File: src/rtl/rv32_mem_arbiter_pkg.sv
// Shared types for the two-port memory arbiter.
package mem_arb_types;

    typedef enum logic [0:0] {
        ARB_IDLE = 1'b0,
        ARB_WAIT = 1'b1
    } arb_state_t;

    // Index of a requesting port (0 = core, 1 = loader/debug)
    typedef logic arb_port_t;

    localparam int ARB_NPORTS = 2;

endpackage

File: src/rtl/rv32_mem_arbiter_if.sv
// Bus bundle between the two requesters, the arbiter and the memory macro.
// slave  : arbiter view (consumes requests and read data, drives grants and memory controls)
// master : requester/memory view
interface rv32_mem_arbiter_if #(
    parameter int ADDR_W = 32
) ();
    logic              m0_req;
    logic              m0_we;
    logic [ADDR_W-1:0] m0_addr;
    logic [31:0]       m0_wdata;
    logic              m0_gnt;
    logic              m0_rvalid;

    logic              m1_req;
    logic              m1_we;
    logic [ADDR_W-1:0] m1_addr;
    logic [31:0]       m1_wdata;
    logic              m1_gnt;
    logic              m1_rvalid;

    logic [31:0]       rdata;
    logic              busy;

    logic [ADDR_W-1:0] mem_addr;
    logic [31:0]       mem_wr_data;
    logic              mem_wr_ena;
    logic [31:0]       mem_rd_data;

    modport slave (
        input  m0_req, m0_we, m0_addr, m0_wdata,
        input  m1_req, m1_we, m1_addr, m1_wdata,
        input  mem_rd_data,
        output m0_gnt, m0_rvalid, m1_gnt, m1_rvalid,
        output rdata, busy, mem_addr, mem_wr_data, mem_wr_ena
    );

    modport master (
        output m0_req, m0_we, m0_addr, m0_wdata,
        output m1_req, m1_we, m1_addr, m1_wdata,
        output mem_rd_data,
        input  m0_gnt, m0_rvalid, m1_gnt, m1_rvalid,
        input  rdata, busy, mem_addr, mem_wr_data, mem_wr_ena
    );
endinterface

File: src/rtl/rv32_mem_arbiter_pick.sv
// Combinational winner selection for the two-port memory arbiter.
// ARB_ROUND_ROBIN_EN: when defined, simultaneous requests go to the port not
// granted last; otherwise port 0 has priority unless the starvation guard fires.
module mem_arb_pick
    import mem_arb_types::*;
(
    input  logic [ARB_NPORTS-1:0] req,
`ifdef ARB_ROUND_ROBIN_EN
    input  arb_port_t             last_gnt,
`else
    input  logic                  hold_max,
`endif
    output arb_port_t             winner,
    output logic                  grant_valid
);

    // Pick one requester from the current request vector
    always_comb begin
        winner      = 1'b0;
        grant_valid = 1'b0;
        case (req)
            2'b00: begin
                winner      = 1'b0;
                grant_valid = 1'b0;
            end
            2'b01: begin
                winner      = 1'b0;
                grant_valid = 1'b1;
            end
            2'b10: begin
                winner      = 1'b1;
                grant_valid = 1'b1;
            end
            2'b11: begin
`ifdef ARB_ROUND_ROBIN_EN
                winner      = ~last_gnt;
`else
                winner      = hold_max;
`endif
                grant_valid = 1'b1;
            end
            default: begin
                winner      = 1'b0;
                grant_valid = 1'b0;
            end
        endcase
    end

endmodule

File: src/rtl/rv32_mem_arbiter.sv
// Two-port arbiter sharing one synchronous-read memory between the core
// (port 0) and a loader/debug master (port 1). Writes finish in the grant
// cycle; a read holds the arbiter until its data returns.
// ARB_ROUND_ROBIN_EN: alternate on contention instead of port-0 priority with
// the MAX_HOLD starvation guard.
module rv32_mem_arbiter
    import mem_arb_types::*;
#(
    parameter int READ_LATENCY = 1,
    parameter int MAX_HOLD     = 4,
    parameter int ADDR_W       = 32
) (
    input  logic               clk,
    input  logic               rst,
    rv32_mem_arbiter_if.slave  bus
);

    localparam logic [1:0] LAT_INIT = 2'(READ_LATENCY - 1);

    arb_state_t        state_r;
    arb_state_t        state_nxt_s;
    arb_port_t         owner_r;
    logic [1:0]        lat_cnt_r;
    logic [ADDR_W-1:0] rd_addr_r;

    logic [ARB_NPORTS-1:0] req_vec_s;
    arb_port_t         pick_winner_s;
    logic              pick_valid_s;
    logic [ADDR_W-1:0] sel_addr_s;
    logic [31:0]       sel_wdata_s;
    logic              sel_we_s;

    logic              gnt0_s;
    logic              gnt1_s;
    logic              rvalid0_s;
    logic              rvalid1_s;
    logic              busy_s;
    logic [ADDR_W-1:0] mem_addr_s;
    logic [31:0]       mem_wr_data_s;
    logic              mem_wr_ena_s;

    assign req_vec_s = {bus.m1_req, bus.m0_req};

`ifdef ARB_ROUND_ROBIN_EN
    arb_port_t last_gnt_r;

    // Remember which port received the most recent grant
    always_ff @(posedge clk) begin
        if (rst) begin
            last_gnt_r <= 1'b0;
        end else if (gnt0_s || gnt1_s) begin
            last_gnt_r <= gnt1_s;
        end else begin
            last_gnt_r <= last_gnt_r;
        end
    end

    mem_arb_pick u_pick (
        .req         (req_vec_s),
        .last_gnt    (last_gnt_r),
        .winner      (pick_winner_s),
        .grant_valid (pick_valid_s)
    );
`else
    localparam int HOLD_W = $clog2(MAX_HOLD + 1);
    localparam logic [HOLD_W-1:0] HOLD_MAX_V = HOLD_W'(MAX_HOLD);

    logic [HOLD_W-1:0] hold_cnt_r;
    logic              hold_max_s;

    assign hold_max_s = (hold_cnt_r == HOLD_MAX_V);

    // Count port-0 grants taken while port 1 waits; saturates at MAX_HOLD
    always_ff @(posedge clk) begin
        if (rst) begin
            hold_cnt_r <= '0;
        end else if (gnt1_s || !bus.m1_req) begin
            hold_cnt_r <= '0;
        end else if (gnt0_s && !hold_max_s) begin
            hold_cnt_r <= hold_cnt_r + HOLD_W'(1);
        end else begin
            hold_cnt_r <= hold_cnt_r;
        end
    end

    mem_arb_pick u_pick (
        .req         (req_vec_s),
        .hold_max    (hold_max_s),
        .winner      (pick_winner_s),
        .grant_valid (pick_valid_s)
    );
`endif

    // Route the winning port's request fields toward the memory
    always_comb begin
        sel_addr_s  = bus.m0_addr;
        sel_wdata_s = bus.m0_wdata;
        sel_we_s    = bus.m0_we;
        if (pick_winner_s) begin
            sel_addr_s  = bus.m1_addr;
            sel_wdata_s = bus.m1_wdata;
            sel_we_s    = bus.m1_we;
        end else begin
            sel_addr_s  = bus.m0_addr;
            sel_wdata_s = bus.m0_wdata;
            sel_we_s    = bus.m0_we;
        end
    end

    // FSM state register
    always_ff @(posedge clk) begin
        if (rst) begin
            state_r <= ARB_IDLE;
        end else begin
            state_r <= state_nxt_s;
        end
    end

    // Next state and all handshake/memory outputs; reset forces everything quiet
    always_comb begin
        state_nxt_s   = state_r;
        gnt0_s        = 1'b0;
        gnt1_s        = 1'b0;
        rvalid0_s     = 1'b0;
        rvalid1_s     = 1'b0;
        busy_s        = 1'b0;
        mem_addr_s    = '0;
        mem_wr_data_s = 32'h0;
        mem_wr_ena_s  = 1'b0;
        if (rst) begin
            state_nxt_s = ARB_IDLE;
        end else begin
            case (state_r)
                ARB_IDLE: begin
                    if (pick_valid_s) begin
                        gnt0_s        = ~pick_winner_s;
                        gnt1_s        = pick_winner_s;
                        mem_addr_s    = sel_addr_s;
                        mem_wr_data_s = sel_wdata_s;
                        mem_wr_ena_s  = sel_we_s;
                        if (sel_we_s) begin
                            state_nxt_s = ARB_IDLE;
                        end else begin
                            state_nxt_s = ARB_WAIT;
                        end
                    end else begin
                        state_nxt_s = ARB_IDLE;
                    end
                end
                ARB_WAIT: begin
                    busy_s     = 1'b1;
                    mem_addr_s = rd_addr_r;
                    if (lat_cnt_r == 2'd0) begin
                        rvalid0_s   = ~owner_r;
                        rvalid1_s   = owner_r;
                        state_nxt_s = ARB_IDLE;
                    end else begin
                        state_nxt_s = ARB_WAIT;
                    end
                end
                default: begin
                    state_nxt_s = ARB_IDLE;
                end
            endcase
        end
    end

    // Read bookkeeping: owner, remaining latency and the held read address
    always_ff @(posedge clk) begin
        if (rst) begin
            owner_r   <= 1'b0;
            lat_cnt_r <= 2'd0;
            rd_addr_r <= '0;
        end else if ((gnt0_s || gnt1_s) && !sel_we_s) begin
            owner_r   <= pick_winner_s;
            lat_cnt_r <= LAT_INIT;
            rd_addr_r <= sel_addr_s;
        end else if (state_r == ARB_WAIT && lat_cnt_r != 2'd0) begin
            lat_cnt_r <= lat_cnt_r - 2'd1;
        end else begin
            lat_cnt_r <= lat_cnt_r;
        end
    end

    assign bus.m0_gnt      = gnt0_s;
    assign bus.m1_gnt      = gnt1_s;
    assign bus.m0_rvalid   = rvalid0_s;
    assign bus.m1_rvalid   = rvalid1_s;
    assign bus.busy        = busy_s;
    assign bus.mem_addr    = mem_addr_s;
    assign bus.mem_wr_data = mem_wr_data_s;
    assign bus.mem_wr_ena  = mem_wr_ena_s;
    assign bus.rdata       = bus.mem_rd_data;

endmodule

File: src/flat_wrapper.sv
// flat-port wrapper written by rule: the top's interface ports become plain ports
module rv32_mem_arbiter_flat import mem_arb_types::*;
#(
    parameter int READ_LATENCY = 1,
    parameter int MAX_HOLD     = 4,
    parameter int ADDR_W       = 32
)
  (clk, rst, bus_m0_req, bus_m0_we, bus_m0_addr, bus_m0_wdata, bus_m1_req, bus_m1_we, bus_m1_addr, bus_m1_wdata, bus_mem_rd_data, bus_m0_gnt, bus_m0_rvalid, bus_m1_gnt, bus_m1_rvalid, bus_rdata, bus_busy, bus_mem_addr, bus_mem_wr_data, bus_mem_wr_ena);
  rv32_mem_arbiter_if #(.ADDR_W(ADDR_W)) bus_i ();
  input  logic clk;
  input  logic rst;
  input wire logic [$bits(bus_i.m0_req)-1:0] bus_m0_req;
  input wire logic [$bits(bus_i.m0_we)-1:0] bus_m0_we;
  input wire logic [$bits(bus_i.m0_addr)-1:0] bus_m0_addr;
  input wire logic [$bits(bus_i.m0_wdata)-1:0] bus_m0_wdata;
  input wire logic [$bits(bus_i.m1_req)-1:0] bus_m1_req;
  input wire logic [$bits(bus_i.m1_we)-1:0] bus_m1_we;
  input wire logic [$bits(bus_i.m1_addr)-1:0] bus_m1_addr;
  input wire logic [$bits(bus_i.m1_wdata)-1:0] bus_m1_wdata;
  input wire logic [$bits(bus_i.mem_rd_data)-1:0] bus_mem_rd_data;
  output wire logic [$bits(bus_i.m0_gnt)-1:0] bus_m0_gnt;
  output wire logic [$bits(bus_i.m0_rvalid)-1:0] bus_m0_rvalid;
  output wire logic [$bits(bus_i.m1_gnt)-1:0] bus_m1_gnt;
  output wire logic [$bits(bus_i.m1_rvalid)-1:0] bus_m1_rvalid;
  output wire logic [$bits(bus_i.rdata)-1:0] bus_rdata;
  output wire logic [$bits(bus_i.busy)-1:0] bus_busy;
  output wire logic [$bits(bus_i.mem_addr)-1:0] bus_mem_addr;
  output wire logic [$bits(bus_i.mem_wr_data)-1:0] bus_mem_wr_data;
  output wire logic [$bits(bus_i.mem_wr_ena)-1:0] bus_mem_wr_ena;
  assign bus_i.m0_req = bus_m0_req;
  assign bus_i.m0_we = bus_m0_we;
  assign bus_i.m0_addr = bus_m0_addr;
  assign bus_i.m0_wdata = bus_m0_wdata;
  assign bus_i.m1_req = bus_m1_req;
  assign bus_i.m1_we = bus_m1_we;
  assign bus_i.m1_addr = bus_m1_addr;
  assign bus_i.m1_wdata = bus_m1_wdata;
  assign bus_i.mem_rd_data = bus_mem_rd_data;
  assign bus_m0_gnt = bus_i.m0_gnt;
  assign bus_m0_rvalid = bus_i.m0_rvalid;
  assign bus_m1_gnt = bus_i.m1_gnt;
  assign bus_m1_rvalid = bus_i.m1_rvalid;
  assign bus_rdata = bus_i.rdata;
  assign bus_busy = bus_i.busy;
  assign bus_mem_addr = bus_i.mem_addr;
  assign bus_mem_wr_data = bus_i.mem_wr_data;
  assign bus_mem_wr_ena = bus_i.mem_wr_ena;
  rv32_mem_arbiter #(.READ_LATENCY(READ_LATENCY), .MAX_HOLD(MAX_HOLD), .ADDR_W(ADDR_W)) u_core (.clk(clk), .rst(rst), .bus(bus_i));
endmodule
File: config.mk
export PLATFORM = ihp-sg13g2
export DESIGN_NAME = rv32_mem_arbiter_flat
export DESIGN_NICKNAME = d
export VERILOG_FILES = /design/src/rtl/rv32_mem_arbiter_pkg.sv /design/src/rtl/rv32_mem_arbiter_if.sv /design/src/rtl/rv32_mem_arbiter_pick.sv /design/src/rtl/rv32_mem_arbiter.sv /design/src/flat_wrapper.sv
export SDC_FILE = /design/constraint.sdc
export NUM_CORES = 1
export LEC_CHECK = 0
export BUFFER_PORTS_ARGS = -buffer_cell sg13g2_buf_1
export CORE_MARGIN = 30
export CORE_UTILIZATION = 30
export CTS_CLUSTER_DIAMETER = 80
export CTS_CLUSTER_SIZE = 7
export DETAILED_ROUTE_END_ITERATION = 10
export SYNTH_ARGS = -nofsm -noshare
export SYNTH_HDL_FRONTEND = slang
export SYNTH_SLANG_ARGS = --single-unit
File: constraint.sdc
create_clock -name clk -period 1.08 [get_ports clk]
set_input_delay 0.162 -clock clk [delete_from_list [all_inputs] [get_ports clk]]
set_output_delay 0.162 -clock clk [all_outputs]
set_load 0.01 [all_outputs]
# After elaboration in Yosys (flattened, before gate mapping)

Index checks and enable logic that the tools add are counted.

Word-level logic and storage cells: 61
Bits in registers: 39

Eq/ne operators: 4
Bitwise operators: 3
Mux-type cells: 32
Reductions and logical operators: 15
$add $sub $neg: 2

Operators with widths:

| kind                                                                  | number |
|---|---|
| 32-bit 2-to-1 mux                                                     | 7 |
| 32-bit one-hot mux with 2 select lines                                | 1 |
| 1-bit 2-to-1 mux                                                      | 21 |
| 2-bit OR reduction                                                    | 3 |
| 2-bit equality test, second input constant                            | 2 |
| 2-bit logical NOT                                                     | 2 |
| 1-bit one-hot mux with 2 select lines                                 | 2 |
| 3-bit by 1-bit adder with 3-bit output, second input constant         | 1 |
| 3-bit equality test, second input constant                            | 1 |
| 1-bit logical AND                                                     | 3 |
| 1-bit logical NOT                                                     | 3 |
| 1-bit inverter                                                        | 3 |
| 1-bit one-hot mux with 3 select lines                                 | 1 |
| 3-bit OR reduction                                                    | 1 |
| 2-bit by 1-bit equality test with 1-bit output, second input constant | 1 |
| 1-bit logical OR                                                      | 2 |
| 2-bit nonzero test                                                    | 1 |
| 2-bit by 1-bit subtractor with 2-bit output, second input constant    | 1 |

# Longest topological paths before layout

Gate-level depths: netlist of the first run.

Depth after elaboration: 10
Gate-level depth with buffers: 8

# Hierarchy

A second synthesis of the first run with hierarchy kept.

Cells, all modules: 484
Area, all modules: 5835.1 um^2

By module, submodules not included:

| module           | area an instance (um^2) | cells each | sequential area each (um^2) | instances |
|---|---|---|---|---|
| rv32_mem_arbiter | 5807.9                  | 481        | 1910.6                      | 1 |
| mem_arb_pick     | 27.2                    | 3          | 0.0                         | 1 |

# Worst setup path after synthesis of the first run

OpenSTA, ideal clock, no wires.

Path type: reg2out
From: register u_core.hold_cnt_r[1]
To: output bus_mem_addr[23]
Arrival: 0.953 ns
Cell stages (with the launch flop): 9
Slack: -0.035 ns
Required time: 0.918 ns
Buffers on the path: 3
Cells stage by stage: dfrbpq_1 -> nand2b_2 -> o21ai_1 -> buf_2 -> buf_8 -> buf_8 -> mux2_1 -> a22oi_1 -> inv_1

Word-level cells in the longest chain between the ends: 6

RTL lines:

| element                                | line                        | source |
|---|---|---|
| start, declared                        | rv32_mem_arbiter.sv:68      | `logic [HOLD_W-1:0] hold_cnt_r;` |
| start signal, assigned                 | rv32_mem_arbiter.sv:80      | `hold_cnt_r <= hold_cnt_r + HOLD_W'(1);` |
| start signal, assigned                 | rv32_mem_arbiter.sv:82      | `hold_cnt_r <= hold_cnt_r;` |
| 3-bit equality test                    | rv32_mem_arbiter.sv:71      | `assign hold_max_s = (hold_cnt_r == HOLD_MAX_V);` |
| 1-bit one-hot mux with 3 select lines  | rv32_mem_arbiter_pick.sv:21 | `case (req)` |
| 32-bit 2-to-1 mux                      | rv32_mem_arbiter.sv:99      | `if (pick_winner_s) begin` |
| 32-bit 2-to-1 mux                      | rv32_mem_arbiter.sv:135     | `if (pick_valid_s) begin` |
| 32-bit one-hot mux with 2 select lines | rv32_mem_arbiter.sv:133     | `case (state_r)` |
| 32-bit 2-to-1 mux                      | rv32_mem_arbiter.sv:130     | `if (rst) begin` |
| end, declared                          | flat_wrapper.sv:27          | `output wire logic [$bits(bus_i.mem_addr)-1:0] bus_mem_addr;` |

Every way passes these cells.

# Worst setup path in the final report of the first run

From: register u_core.hold_cnt_r[1]
To: output bus_mem_addr[24]

The elaborated chain is that of the path after synthesis.

==> results of run 1 <==
==> worst min-delay path, delay by kind of cell <==
kind | cells | cell delay, ps
simple gates | 1 | 40
buf+inv | 2 | 180
==> cell type report <==
cell class | instances | area, sq um | area share
inverter | 43 | 234 | 0.0230
timing repair buffer | 338 | 3500 | 0.344
multi-input combinational | 320 | 4020 | 0.396
clock buffer | 9 | 212 | 0.0209
tie | 39 | 283 | 0.0278
sequential | 39 | 1910 | 0.188
clock inverter | 1 | 5.44 | 0.000535
==> registers in the layout (all words and copies together) (netlist names) <==
register / count
u_core.rd_addr_r: 32
u_core.hold_cnt_r: 3
u_core.lat_cnt_r: 2
u_core.owner_r: 1
u_core.state_r: 1
==> where the power goes <==
part           total (mW)  switching (mW)  internal (mW)
clock network        1.01           0.391          0.614
registers            2.11          0.0380           2.07
logic                1.22           0.597          0.624
total                4.33            1.03           3.31
==> worst paths after layout <==
| check | endpoint | slack, ps |
|---|---|---|
| setup / recovery | bus_mem_addr[24] | -340 |
| hold / removal | u_core.rd_addr_r[8]$_SDFFE_PP0P_ | 260 |
| setup reg to reg | u_core.rd_addr_r[24]$_SDFFE_PP0P_ | -300 |
| hold reg to reg | u_core.rd_addr_r[5]$_SDFFE_PP0P_ | 310 |
==> cell usage in the layout, fill, tap and decap left out, drive strengths merged <==
| cell | synthesis | layout |
|---|---|---|
| tiehi | 1 | 39 |
| o21ai | 13 | 13 |
| and3 | 1 | 1 |
| nor2 | 35 | 35 |
| nand3b | 1 | 1 |
| xnor2 | 1 | 1 |
| inv | 43 | 44 |
| nor4 | 77 | 77 |
| mux2 | 35 | 35 |
| dfrbpq | 39 | 39 |
| or2 | 2 | 2 |
| a22oi | 32 | 32 |
| nand2 | 69 | 69 |
| xor2 | 1 | 1 |
| and2 | 1 | 1 |
| buf | 80 | 347 |
| nand3 | 8 | 8 |
| a21oi | 35 | 35 |
| nand2b | 6 | 6 |
| nor3 | 3 | 3 |
==> per-layer routing <==
| metal | GRT usage | vias up |
|---|---|---|
| Metal3 | 0.102 | 51 |
| Metal2 | 0.174 | 1838 |
| Metal5 | 0 | - |
| Metal4 | 0.000309 | 2 |
| Metal1 | - | 2269 |
==> logic make-up after synthesis <==
family | Yosys count | share of synthesized area
and+or+nand+nor | 203 | 0.321
buffers and inverters | 123 | 0.162
AOI/OAI and AO/OA | 80 | 0.120
DFF | 39 | 0.294
muxes | 35 | 0.0979
xor gates and xnor gates | 2 | 0.00446
other | 1 | 0.00112
==> what timing repair did <==
item                                    4_1_cts  5_1_grt
cloned                                        0        0
setup buffers                                32       10
pin swaps                                    14       54
resized for setup                           113       86
hold buffers                                  0        0
endpoints found under the setup margin      105      108
==> reports/qor.yml, run 1 <==
route:
  wirelength_mm: 22.3
  drt-metal2-wl_mm: 13.4
  top_layer: "Metal5"
  wl_per_cell_um: 28.3
  wl_metal3_mm: 8.80
  drt_iter0_drc: 182
  firstDrtPassIters: 4
  drc: 0
  dr_total_vias: 4160
  drtAntennaViolNets: 0
  metal4_wirelength_um: 172
  vias_per_cell: 5.27
cts:
  cts-root-buf: "buf_8"
  cts_inserted_buffers: 9
  clk_latency_ps: 170
  cts-htree-levels: 3
  cts.sinks: 39
  clkSlewWorstSetupHoldPaths_ps: 30
  clockBufferDepth: 2
  cts_tree: "done"
timing:
  slew_violations: 0
  setup_viol: 102
  fin_crit_sh: 1.32
  rsz0062_at_grt: "true"
  worstMarginPinSlew_ps: 264
  clock.fmax_mhz: 703
  fin_worst_skew_ps: 2.17
  drv_fanout: 0
  tns_ps: -28660
  layout_setup_ws_ps: -342
  hold_viol: 0
  fin_crit_ps: 1420
  whs_ps: 259
  timing.slew.headroom: 0.895
placed_design:
  place_ws_ps: -261
  numPortBuffers: 203
  dp.cells: 757
  hpwl_mm: 18.5
  gp_congestion: 0.561
  place_area_sq_um: 8790
critical_path:
  cp_top_family: "buffers and inverters"
  cp.arrival_ps: 1260
  critical_path_cell_count: 9
  timing.rr.start: "u_core.hold_cnt_r[1]$_SDFFE_PP0P_"
  reg2reg_depth: 9
  path_cells: "nand2b_2 -> o21ai_1 -> buf_1 -> buf_8 -> buf_16 -> mux2_1 -> a22oi_1 -> inv_1 -> buf_2"
  crit_buf_inv: 5
  crit_start: "u_core.hold_cnt_r[1]$_SDFFE_PP0P_"
  crit_required_ps: 920
  slowest_stage: "dfrbpq_1"
  path_class: "reg2out"
  end_kind: "output pin"
  slowest_delay_ps: 170
  critPathMaxFanout: 8
  critPathLaunchType: "register"
power_and_ir_drop:
  total_power_mw: 4.33
  vdd_drop_max_v: 0.00457
  power_density_nw_per_um2: 426
  p_leak_nw: 746
global_routing:
  antenna_found_initial: 0
  grt_max_degree: 9
  grt_usage: 0.0673
  grt_pass1_wl_mm: 32.4
  grt_pass1_vias: 4506
  grt.overflow.total: 0
floorplanning:
  start_util: 0.308
  die_w_um: 207
  fp.dieArea_sq_um: 43000
  fp.dieH_um: 207
  rows: 38
  taps: 0
  coreArea_sq_um: 21100
  pin_count: 268
layout:
  layout.nets: 956
  layoutNonFillerInstCount: 789
  area_delta_synth_final_pct: 56.2
  drive_gt1_frac: 0.347
  final_area_sq_um: 10200
  diodes: 0
  fillers: 1308
  fin_util: 0.482
synthesis:
  synth_seq_cells: 39
  yosysMostFrequentCell: "nand2_1"
  yosysWarnings: 1
  synth_commonest_cells: "68 x nand2_1, 58 x nor4_1, 54 x buf_1, 43 x inv_1, 39 x dfrbpq_1"
  yosysSeqAreaShare: 0.294
  ys_types: 29
  yosys.area.top_type: "dfrbpq_1"
  synth_top_area_frac: 0.294
  syn-mean-instance-area_sq_um: 13.5
  synth_area_sq_um: 6510
  synth_area_leaders: "dfrbpq_1 29%, nor4_1 9.7%, mux2_1 9.5%"
  netlist_instances: 483
  synth_ff_type: "dfrbpq_1"
hold_path:
  holdCritStartpoint: "rst"
  min_path_type: "in2reg"
  min_path_cells: 3
outcome:
  outcome: "complete, but fails checks"
  violations: "negative setup slack"
job:
  maxCapViolations: 0
Power figures use the tool's default switching activity.
==> inputs of run 2 (changes only) <==
Settings changed: ABC_CLOCK_PERIOD_IN_PS set to 1080, SETUP_SLACK_MARGIN set to 0.4, SYNTH_HIERARCHICAL set to 1.
==> reports/qor.yml, run 2 <==
layout:
  largest_reg_flops: 32  # unchanged
  diodes: 0  # unchanged
  final_area_sq_um: 9670  # was 10200 sq um
  layout_commonest_cell: "buf_1"  # unchanged
  area_delta_synth_final_pct: 65.7  # was 56.2%
  top_regs: "u_core/rd_addr_r: 32 flops, u_core/hold_cnt_r: 3 flops, u_core/lat_cnt_r: 2 flops"  # was u_core.rd_addr_r: 32 flops, u_core.hold_cnt_r: 3 flops, u_core.lat_cnt_r: 2 flops
  drive_gt1_frac: 0.254  # was 0.347
  final_cell_mix: "215 x buf_1, 101 x o21ai_1, 83 x buf_2, 65 x and2_1"  # was 199 x buf_1, 85 x buf_2, 47 x buf_8, 44 x inv_1, 42 x nor4_1
  layoutNonFillerInstCount: 807  # was 789
  fillers: 1150  # was 1308
  largest_register: "u_core/rd_addr_r"  # was u_core.rd_addr_r
  layout.nets: 974  # was 956
timing:
  fin_worst_skew_ps: 2.73  # was 2.17 ps
  rsz0062_at_grt: "true"  # unchanged
  clock.fmax_mhz: 650  # was 703 MHz
  worstMarginPinSlew_ps: 205  # was 264 ps
  timing.slew.headroom: 0.918  # was 0.895
  layout_setup_ws_ps: -458  # was -342 ps
  fin_crit_ps: 1540  # was 1420 ps
  setup_viol: 106  # was 102
  slew_violations: 0  # unchanged
  fin_crit_sh: 1.42  # was 1.32
  hold_viol: 0  # unchanged
  tns_ps: -37350  # was -28660 ps
  drv_fanout: 0  # unchanged
floorplanning:
  taps: 0  # unchanged
  fp.dieH_um: 199  # was 207 um
  die_w_um: 199  # was 207 um
  coreArea_sq_um: 18900  # was 21100 sq um
  fp.dieArea_sq_um: 39800  # was 43000 sq um
  rows: 36  # was 38
  start_util: 0.308  # about the same
  pin_count: 268  # unchanged
route:
  firstDrtPassIters: 4  # unchanged
  drc: 0  # unchanged
  drt-metal2-wl_mm: 12.3  # was 13.4 mm
  wirelength_mm: 22.3  # about the same
  top_layer: "Metal5"  # unchanged
  dr_total_vias: 4276  # was 4160
  wl_metal3_mm: 9.71  # was 8.80 mm
  drt_iter0_drc: 228  # was 182
  drtAntennaViolNets: 0  # unchanged
  metal4_wirelength_um: 259  # was 172 um
  vias_per_cell: 5.30  # was 5.27
  wl_per_cell_um: 27.6  # was 28.3 um
cts:
  cts.sinks: 39  # unchanged
  cts-htree-levels: 3  # unchanged
  cts_inserted_buffers: 9  # unchanged
  cts_tree: "done"  # unchanged
  clk_latency_ps: 170  # about the same
  clkSlewWorstSetupHoldPaths_ps: 30  # about the same
  ctsHoldBuffers: 0  # unchanged
  cts-root-buf: "buf_8"  # unchanged
  clockBufferDepth: 2  # unchanged
hold_path:
  min_path_type: "in2reg"  # unchanged
synthesis:
  yosysMostFrequentCell: "o21ai_1"  # was nand2_1
  netlist_instances: 484  # was 483
  yosysWarnings: 5  # was 1
  synth_area_sq_um: 5840  # was 6510 sq um
  yosysSeqAreaShare: 0.327  # was 0.294
  ys_types: 23  # was 29
  syn-mean-instance-area_sq_um: 12.1  # was 13.5 sq um
  synth_seq_cells: 39  # unchanged
  yosys.area.top_type: "dfrbpq_1"  # unchanged
  synth_ff_type: "dfrbpq_1"  # unchanged
  synth_area_leaders: "dfrbpq_1 33%, o21ai_1 16%, a21oi_1 10%"  # was dfrbpq_1 29%, nor4_1 9.7%, mux2_1 9.5%
  synth_commonest_cells: "101 x o21ai_1, 66 x a21oi_1, 66 x and2_1, 53 x buf_1, 39 x dfrbpq_1"  # was 68 x nand2_1, 58 x nor4_1, 54 x buf_1, 43 x inv_1, 39 x dfrbpq_1
  synth_top_area_frac: 0.327  # was 0.294
power_and_ir_drop:
  comb_power_share: 0.271  # was 0.282
  vdd_drop_max_v: 0.0122  # was 0.00457 V
  p_leak_nw: 650  # was 746 nW
  p_switching_mw: 0.962  # was 1.03 mW
  switching_share: 0.226  # was 0.237
  total_power_mw: 4.25  # was 4.33 mW
  seqPwrFrac: 0.494  # was 0.486
  p_clk_frac: 0.236  # was 0.232
  p_int_mw: 3.29  # was 3.31 mW
  power_density_nw_per_um2: 440  # was 426 nW/um^2
critical_path:
  critPathLaunchType: "register"  # unchanged
  end_kind: "output pin"  # unchanged
  slowest_stage: "dfrbpq_1"  # unchanged
  path_class: "reg2out"  # unchanged
  crit_required_ps: 920  # about the same
  critPathMaxFanout: 8  # unchanged
  path_cells: "nor2b_2 -> and2_1 -> nand2b_1 -> and2_2 -> buf_8 -> buf_4 -> buf_8 -> and2_1 -> a21oi_1 -> nor2_1 -> buf_2"  # was nand2b_2 -> o21ai_1 -> buf_1 -> buf_8 -> buf_16 -> mux2_1 -> a22oi_1 -> inv_1 -> buf_2
  slowest_delay_ps: 180  # was 170 ps
  cp.arrival_ps: 1380  # was 1260 ps
placed_design:
  place_ws_ps: -336  # was -261 ps
  place_area_sq_um: 8360  # was 8790 sq um
  gp_congestion: 0.625  # was 0.561
  numPortBuffers: 203  # unchanged
  dp.cells: 775  # was 757
  hpwl_mm: 18.3  # was 18.5 mm
global_routing:
  grt.overflow.total: 0  # unchanged
  grt_usage: 0.0713  # was 0.0673
  grt_pass1_wl_mm: 31.5  # was 32.4 mm
  grt_max_degree: 9  # unchanged
  antenna_found_initial: 0  # unchanged
  grt_pass1_vias: 4310  # was 4506
outcome:
  violations: "negative setup slack"  # unchanged
  outcome: "complete, but fails checks"  # unchanged
job:
  maxCapViolations: 0  # unchanged
[run 2: cell count changes in the layout (fill, tap and decap cells not counted), moves of 31 or more]
| cell | change |
|---|---|
| a22oi_1 | -32 |
| and2_1 | +64 |
| inv_1 | -38 |
| mux2_1 | -31 |
| nand2_2 | -31 |
| nor2b_1 | +34 |
| nor4_1 | -42 |
| nor4_2 | -32 |
| o21ai_1 | +88 |
[run 2: what timing repair did]
action / 4_1_cts / 5_1_grt
resized for setup: 126 / 39
setup endpoints to repair: 109 / 109
cloned: 0 / 0
setup buffers: 9 / 13
pin swaps: 12 / 18
[run 2: layout make-up]
type	instances	area (sq um)	area share
tie cells	39	283	0.0293
clock inverters	1	5.44	0.000563
flip-flops and latches	39	1910	0.198
inverters	8	67.1	0.00694
clock buffers	9	212	0.0220
multi-input cells	360	3500	0.362
repair buffers	351	3680	0.381
[run 2: worst paths after layout]
| kind | slack (ps) | to | startpoint | cells past startpoint |
|---|---|---|---|---|
| setup / recovery | -460 | bus_mem_wr_data[4] | u_core/hold_cnt_r[2]$_SDFFE_PP0P_ | 11 |
| setup reg to reg | -350 | u_core/rd_addr_r[21]$_SDFFE_PP0P_ | u_core/hold_cnt_r[2]$_SDFFE_PP0P_ | 14 |
| hold reg to reg | 350 | u_core/owner_r$_SDFFE_PP0P_ | u_core/owner_r$_SDFFE_PP0P_ | 2 |
| hold / removal | 270 | u_core/owner_r$_SDFFE_PP0P_ | bus_m1_we | 3 |
[run 2: through the flow]
step | hold slack (ps) | utilization
6_report | 268 | 0.510
5_1_grt | 288 | 0.510
4_1_cts | 230 | 0.488
3_5_place_dp | 324 | 0.441
3_3_place_gp | 324 | 0.441
2_1_floorplan | 290 | -
[run 2: layer usage]
metal,vias to the layer above,track usage
Metal1,2218,-
Metal2,1981,0.181
Metal3,75,0.111
Metal4,2,0.000892
Metal5,-,0
[run 2: cell families after synthesis]
family,count (synthesis),synth area share
AOI/OAI and AO/OA,167,0.260
DFF,39,0.327
and+or+nand+nor,190,0.280
other,1,0.00124
buffers and inverters,84,0.122
muxes,3,0.00933
[run 2: worst max-delay path: cells and delay by family, from the launching register on]
family,cells,cell delay [ps]
simple gates,6,570
buf+inv,4,410
flops,1,180
compound gates,1,40
[run 2: power groups by stage]
stage	clock, mW	sequential, mW	combinational, mW
after detailed placement	0	2.11	0.925
final	1.00	2.10	1.15
after floorplan	0	2.10	0.518
after global placement	0	2.11	0.909
after CTS	1.03	2.10	1.06
after global routing	1.08	2.10	1.25
==> inputs of run 3 (changes only) <==
Settings changed: BUFFER_PORTS_ARGS -buffer_cell sg13g2_buf_1 to unset, CORE_MARGIN 30 to 18, DONT_BUFFER_PORTS set to 1.
==> reports/qor.yml, run 3 (synthesis gave the netlist of run 2 again) <==
timing:
  fin_crit_ps: 1480  # was 1540 ps
  hold_viol: 0  # unchanged
  slew_violations: 0  # unchanged
  setup_viol: 106  # unchanged
  rsz0062_at_grt: "true"  # unchanged
  fin_crit_sh: 1.37  # was 1.42
  layout_setup_ws_ps: -396  # was -458 ps
  timing.slew.headroom: 0.905  # was 0.918
  worstMarginPinSlew_ps: 239  # was 205 ps
  drv_fanout: 0  # unchanged
  clock.fmax_mhz: 677  # was 650 MHz
  fin_worst_skew_ps: 3.75  # was 2.73 ps
cts:
  clkSlewWorstSetupHoldPaths_ps: 30  # about the same
  cts_tree: "done"  # unchanged
  cts.sinks: 39  # unchanged
  clockBufferDepth: 2  # unchanged
  cts-htree-levels: 3  # unchanged
  ctsHoldBuffers: 0  # unchanged
  cts-root-buf: "buf_8"  # unchanged
  clk_latency_ps: 170  # about the same
  cts_inserted_buffers: 9  # unchanged
layout:
  drive_gt1_frac: 0.277  # was 0.254
  seqCellArea_sq_um: 1910  # about the same
  layout.nets: 758  # was 974
  final_area_sq_um: 8090  # was 9670 sq um
  area_delta_synth_final_pct: 38.7  # was 65.7%
  largest_reg_flops: 32  # unchanged
  diodes: 0  # unchanged
  multiInputGateArea_sq_um: 3640  # was 3500 sq um
  largest_register: "u_core/rd_addr_r"  # unchanged
  layout_commonest_cell: "o21ai_1"  # was buf_1
  fillers: 1182  # was 1150
  fin_util: 0.427  # was 0.510
  final_cell_mix: "101 x o21ai_1, 72 x buf_1, 65 x and2_1, 46 x a21oi_2"  # was 215 x buf_1, 101 x o21ai_1, 83 x buf_2, 65 x and2_1
  top_regs: "u_core/rd_addr_r: 32 flops, u_core/hold_cnt_r: 3 flops, u_core/lat_cnt_r: 2 flops"  # unchanged
hold_path:
  min_path_cells: 3  # unchanged
  min_path_type: "in2reg"  # unchanged
power_and_ir_drop:
  seqPwrFrac: 0.521  # was 0.494
  comb_power_share: 0.230  # was 0.271
  p_leak_nw: 739  # was 650 nW
  power_density_nw_per_um2: 497  # was 440 nW/um^2
  total_power_mw: 4.03  # was 4.25 mW
  p_int_mw: 3.15  # was 3.29 mW
  switching_share: 0.218  # was 0.226
  p_switching_mw: 0.879  # was 0.962 mW
  vdd_drop_max_v: 0.00448  # was 0.0122 V
  p_clk_frac: 0.249  # was 0.236
route:
  vias_per_cell: 6.05  # was 5.30
  wirelength_mm: 17.8  # was 22.3 mm
  wl_per_cell_um: 30.1  # was 27.6 um
  drc: 0  # unchanged
  drt_iter0_drc: 233  # was 228
  dr_total_vias: 3575  # was 4276
  firstDrtPassIters: 4  # unchanged
  drtAntennaViolNets: 0  # unchanged
critical_path:
  reg2reg_depth: 10  # was 14
  cp_top_family: "simple AND/OR/NAND/NOR gates"  # unchanged
  crit_required_ps: 920  # about the same
  path_cells: "nor2b_2 -> and2_1 -> nand2b_1 -> and2_2 -> buf_8 -> buf_16 -> buf_16 -> and2_1 -> a21oi_2 -> o21ai_1"  # was nor2b_2 -> and2_1 -> nand2b_1 -> and2_2 -> buf_8 -> buf_4 -> buf_8 -> and2_1 -> a21oi_1 -> nor2_1 -> buf_2
  crit_buf_inv: 3  # was 4
  critPathLaunchType: "register"  # unchanged
  critical_path_cell_count: 10  # was 11
  path_class: "reg2out"  # unchanged
  cp.arrival_ps: 1310  # was 1380 ps
  slowest_stage: "dfrbpq_1"  # unchanged
  end_kind: "output pin"  # unchanged
  critPathMaxFanout: 6  # was 8
  slowest_delay_ps: 180  # about the same
floorplanning:
  fp.dieH_um: 175  # was 199 um
  start_util: 0.308  # unchanged
  taps: 0  # unchanged
  coreArea_sq_um: 18900  # unchanged
  rows: 36  # unchanged
  fp.dieArea_sq_um: 30800  # was 39800 sq um
  die_w_um: 175  # was 199 um
  pin_count: 268  # unchanged
global_routing:
  grt_max_degree: 38  # was 9
  grt_pass1_vias: 3522  # was 4310
  grt_pass1_wl_mm: 25.1  # was 31.5 mm
  grt_usage: 0.0728  # was 0.0713
  antenna_found_initial: 0  # unchanged
  grt.overflow.total: 0  # unchanged
placed_design:
  place_area_sq_um: 6640  # was 8360 sq um
  numPortBuffers: 0  # was 203
  gp_congestion: 0.613  # was 0.625
  hpwl_mm: 13.6  # was 18.3 mm
job:
  maxCapViolations: 0  # unchanged
outcome:
  violations: "negative setup slack"  # unchanged
  outcome: "complete, but fails checks"  # unchanged
[run 3: power groups by stage]
stage	logic (mW)	clock network [mW]	registers, mW
3_5_place_dp	0.679	0	2.11
3_3_place_gp	0.661	0	2.11
4_1_cts	0.843	1.04	2.10
6_report	0.925	1.00	2.10
5_1_grt	0.995	1.09	2.10
2_1_floorplan	0.518	0	2.10
[run 3: timing repair]
action,CTS,global route
endpoints found under the hold margin,0,0
resized for setup,100,42
setup endpoints to repair,109,109
pin swaps,25,30
setup buffers,19,13
[run 3: final timing paths]
path	start	slack [ps]	endpoint
hold reg to reg	u_core/rd_addr_r[31]$_SDFFE_PP0P_	350	u_core/rd_addr_r[31]$_SDFFE_PP0P_
setup / recovery	u_core/hold_cnt_r[2]$_SDFFE_PP0P_	-400	bus_mem_addr[0]
hold / removal	rst	130	u_core/rd_addr_r[31]$_SDFFE_PP0P_
setup reg to reg	u_core/hold_cnt_r[2]$_SDFFE_PP0P_	-390	u_core/rd_addr_r[20]$_SDFFE_PP0P_
[run 3: through the flow]
step	TNS, ps	setup slack (ps)	instances	hold WS (ps)
finish	-36390	-396	591	127
floorplan	-18020	-241	522	290
CTS	-35320	-391	578	116
detailed placement	-25280	-310	549	306
global route	-45390	-487	591	137
global placement	-22250	-265	549	305
[run 3: cell type report]
type / count / share of cell area
repair buffers: 135 / 0.245
tie cells: 39 / 0.0350
inverters: 8 / 0.00740
clock inverters: 1 / 0.000673
clock buffers: 9 / 0.0262
flip-flops and latches: 39 / 0.236
multi-input cells: 360 / 0.449
[run 3: layer usage]
metal / up-vias / routed length (um) / GRT usage
Metal1: 1786 / - / -
Metal2: 1639 / 9440 / 0.182
Metal3: 148 / 7510 / 0.113
Metal4: 2 / 848 / 0.00441
Metal5: - / 15 / 0
[run 3: tightest hold or removal path, cell delays in order]
cell     delay, ps
nor2b_1         30
o21ai_1         40
o21ai_1         40
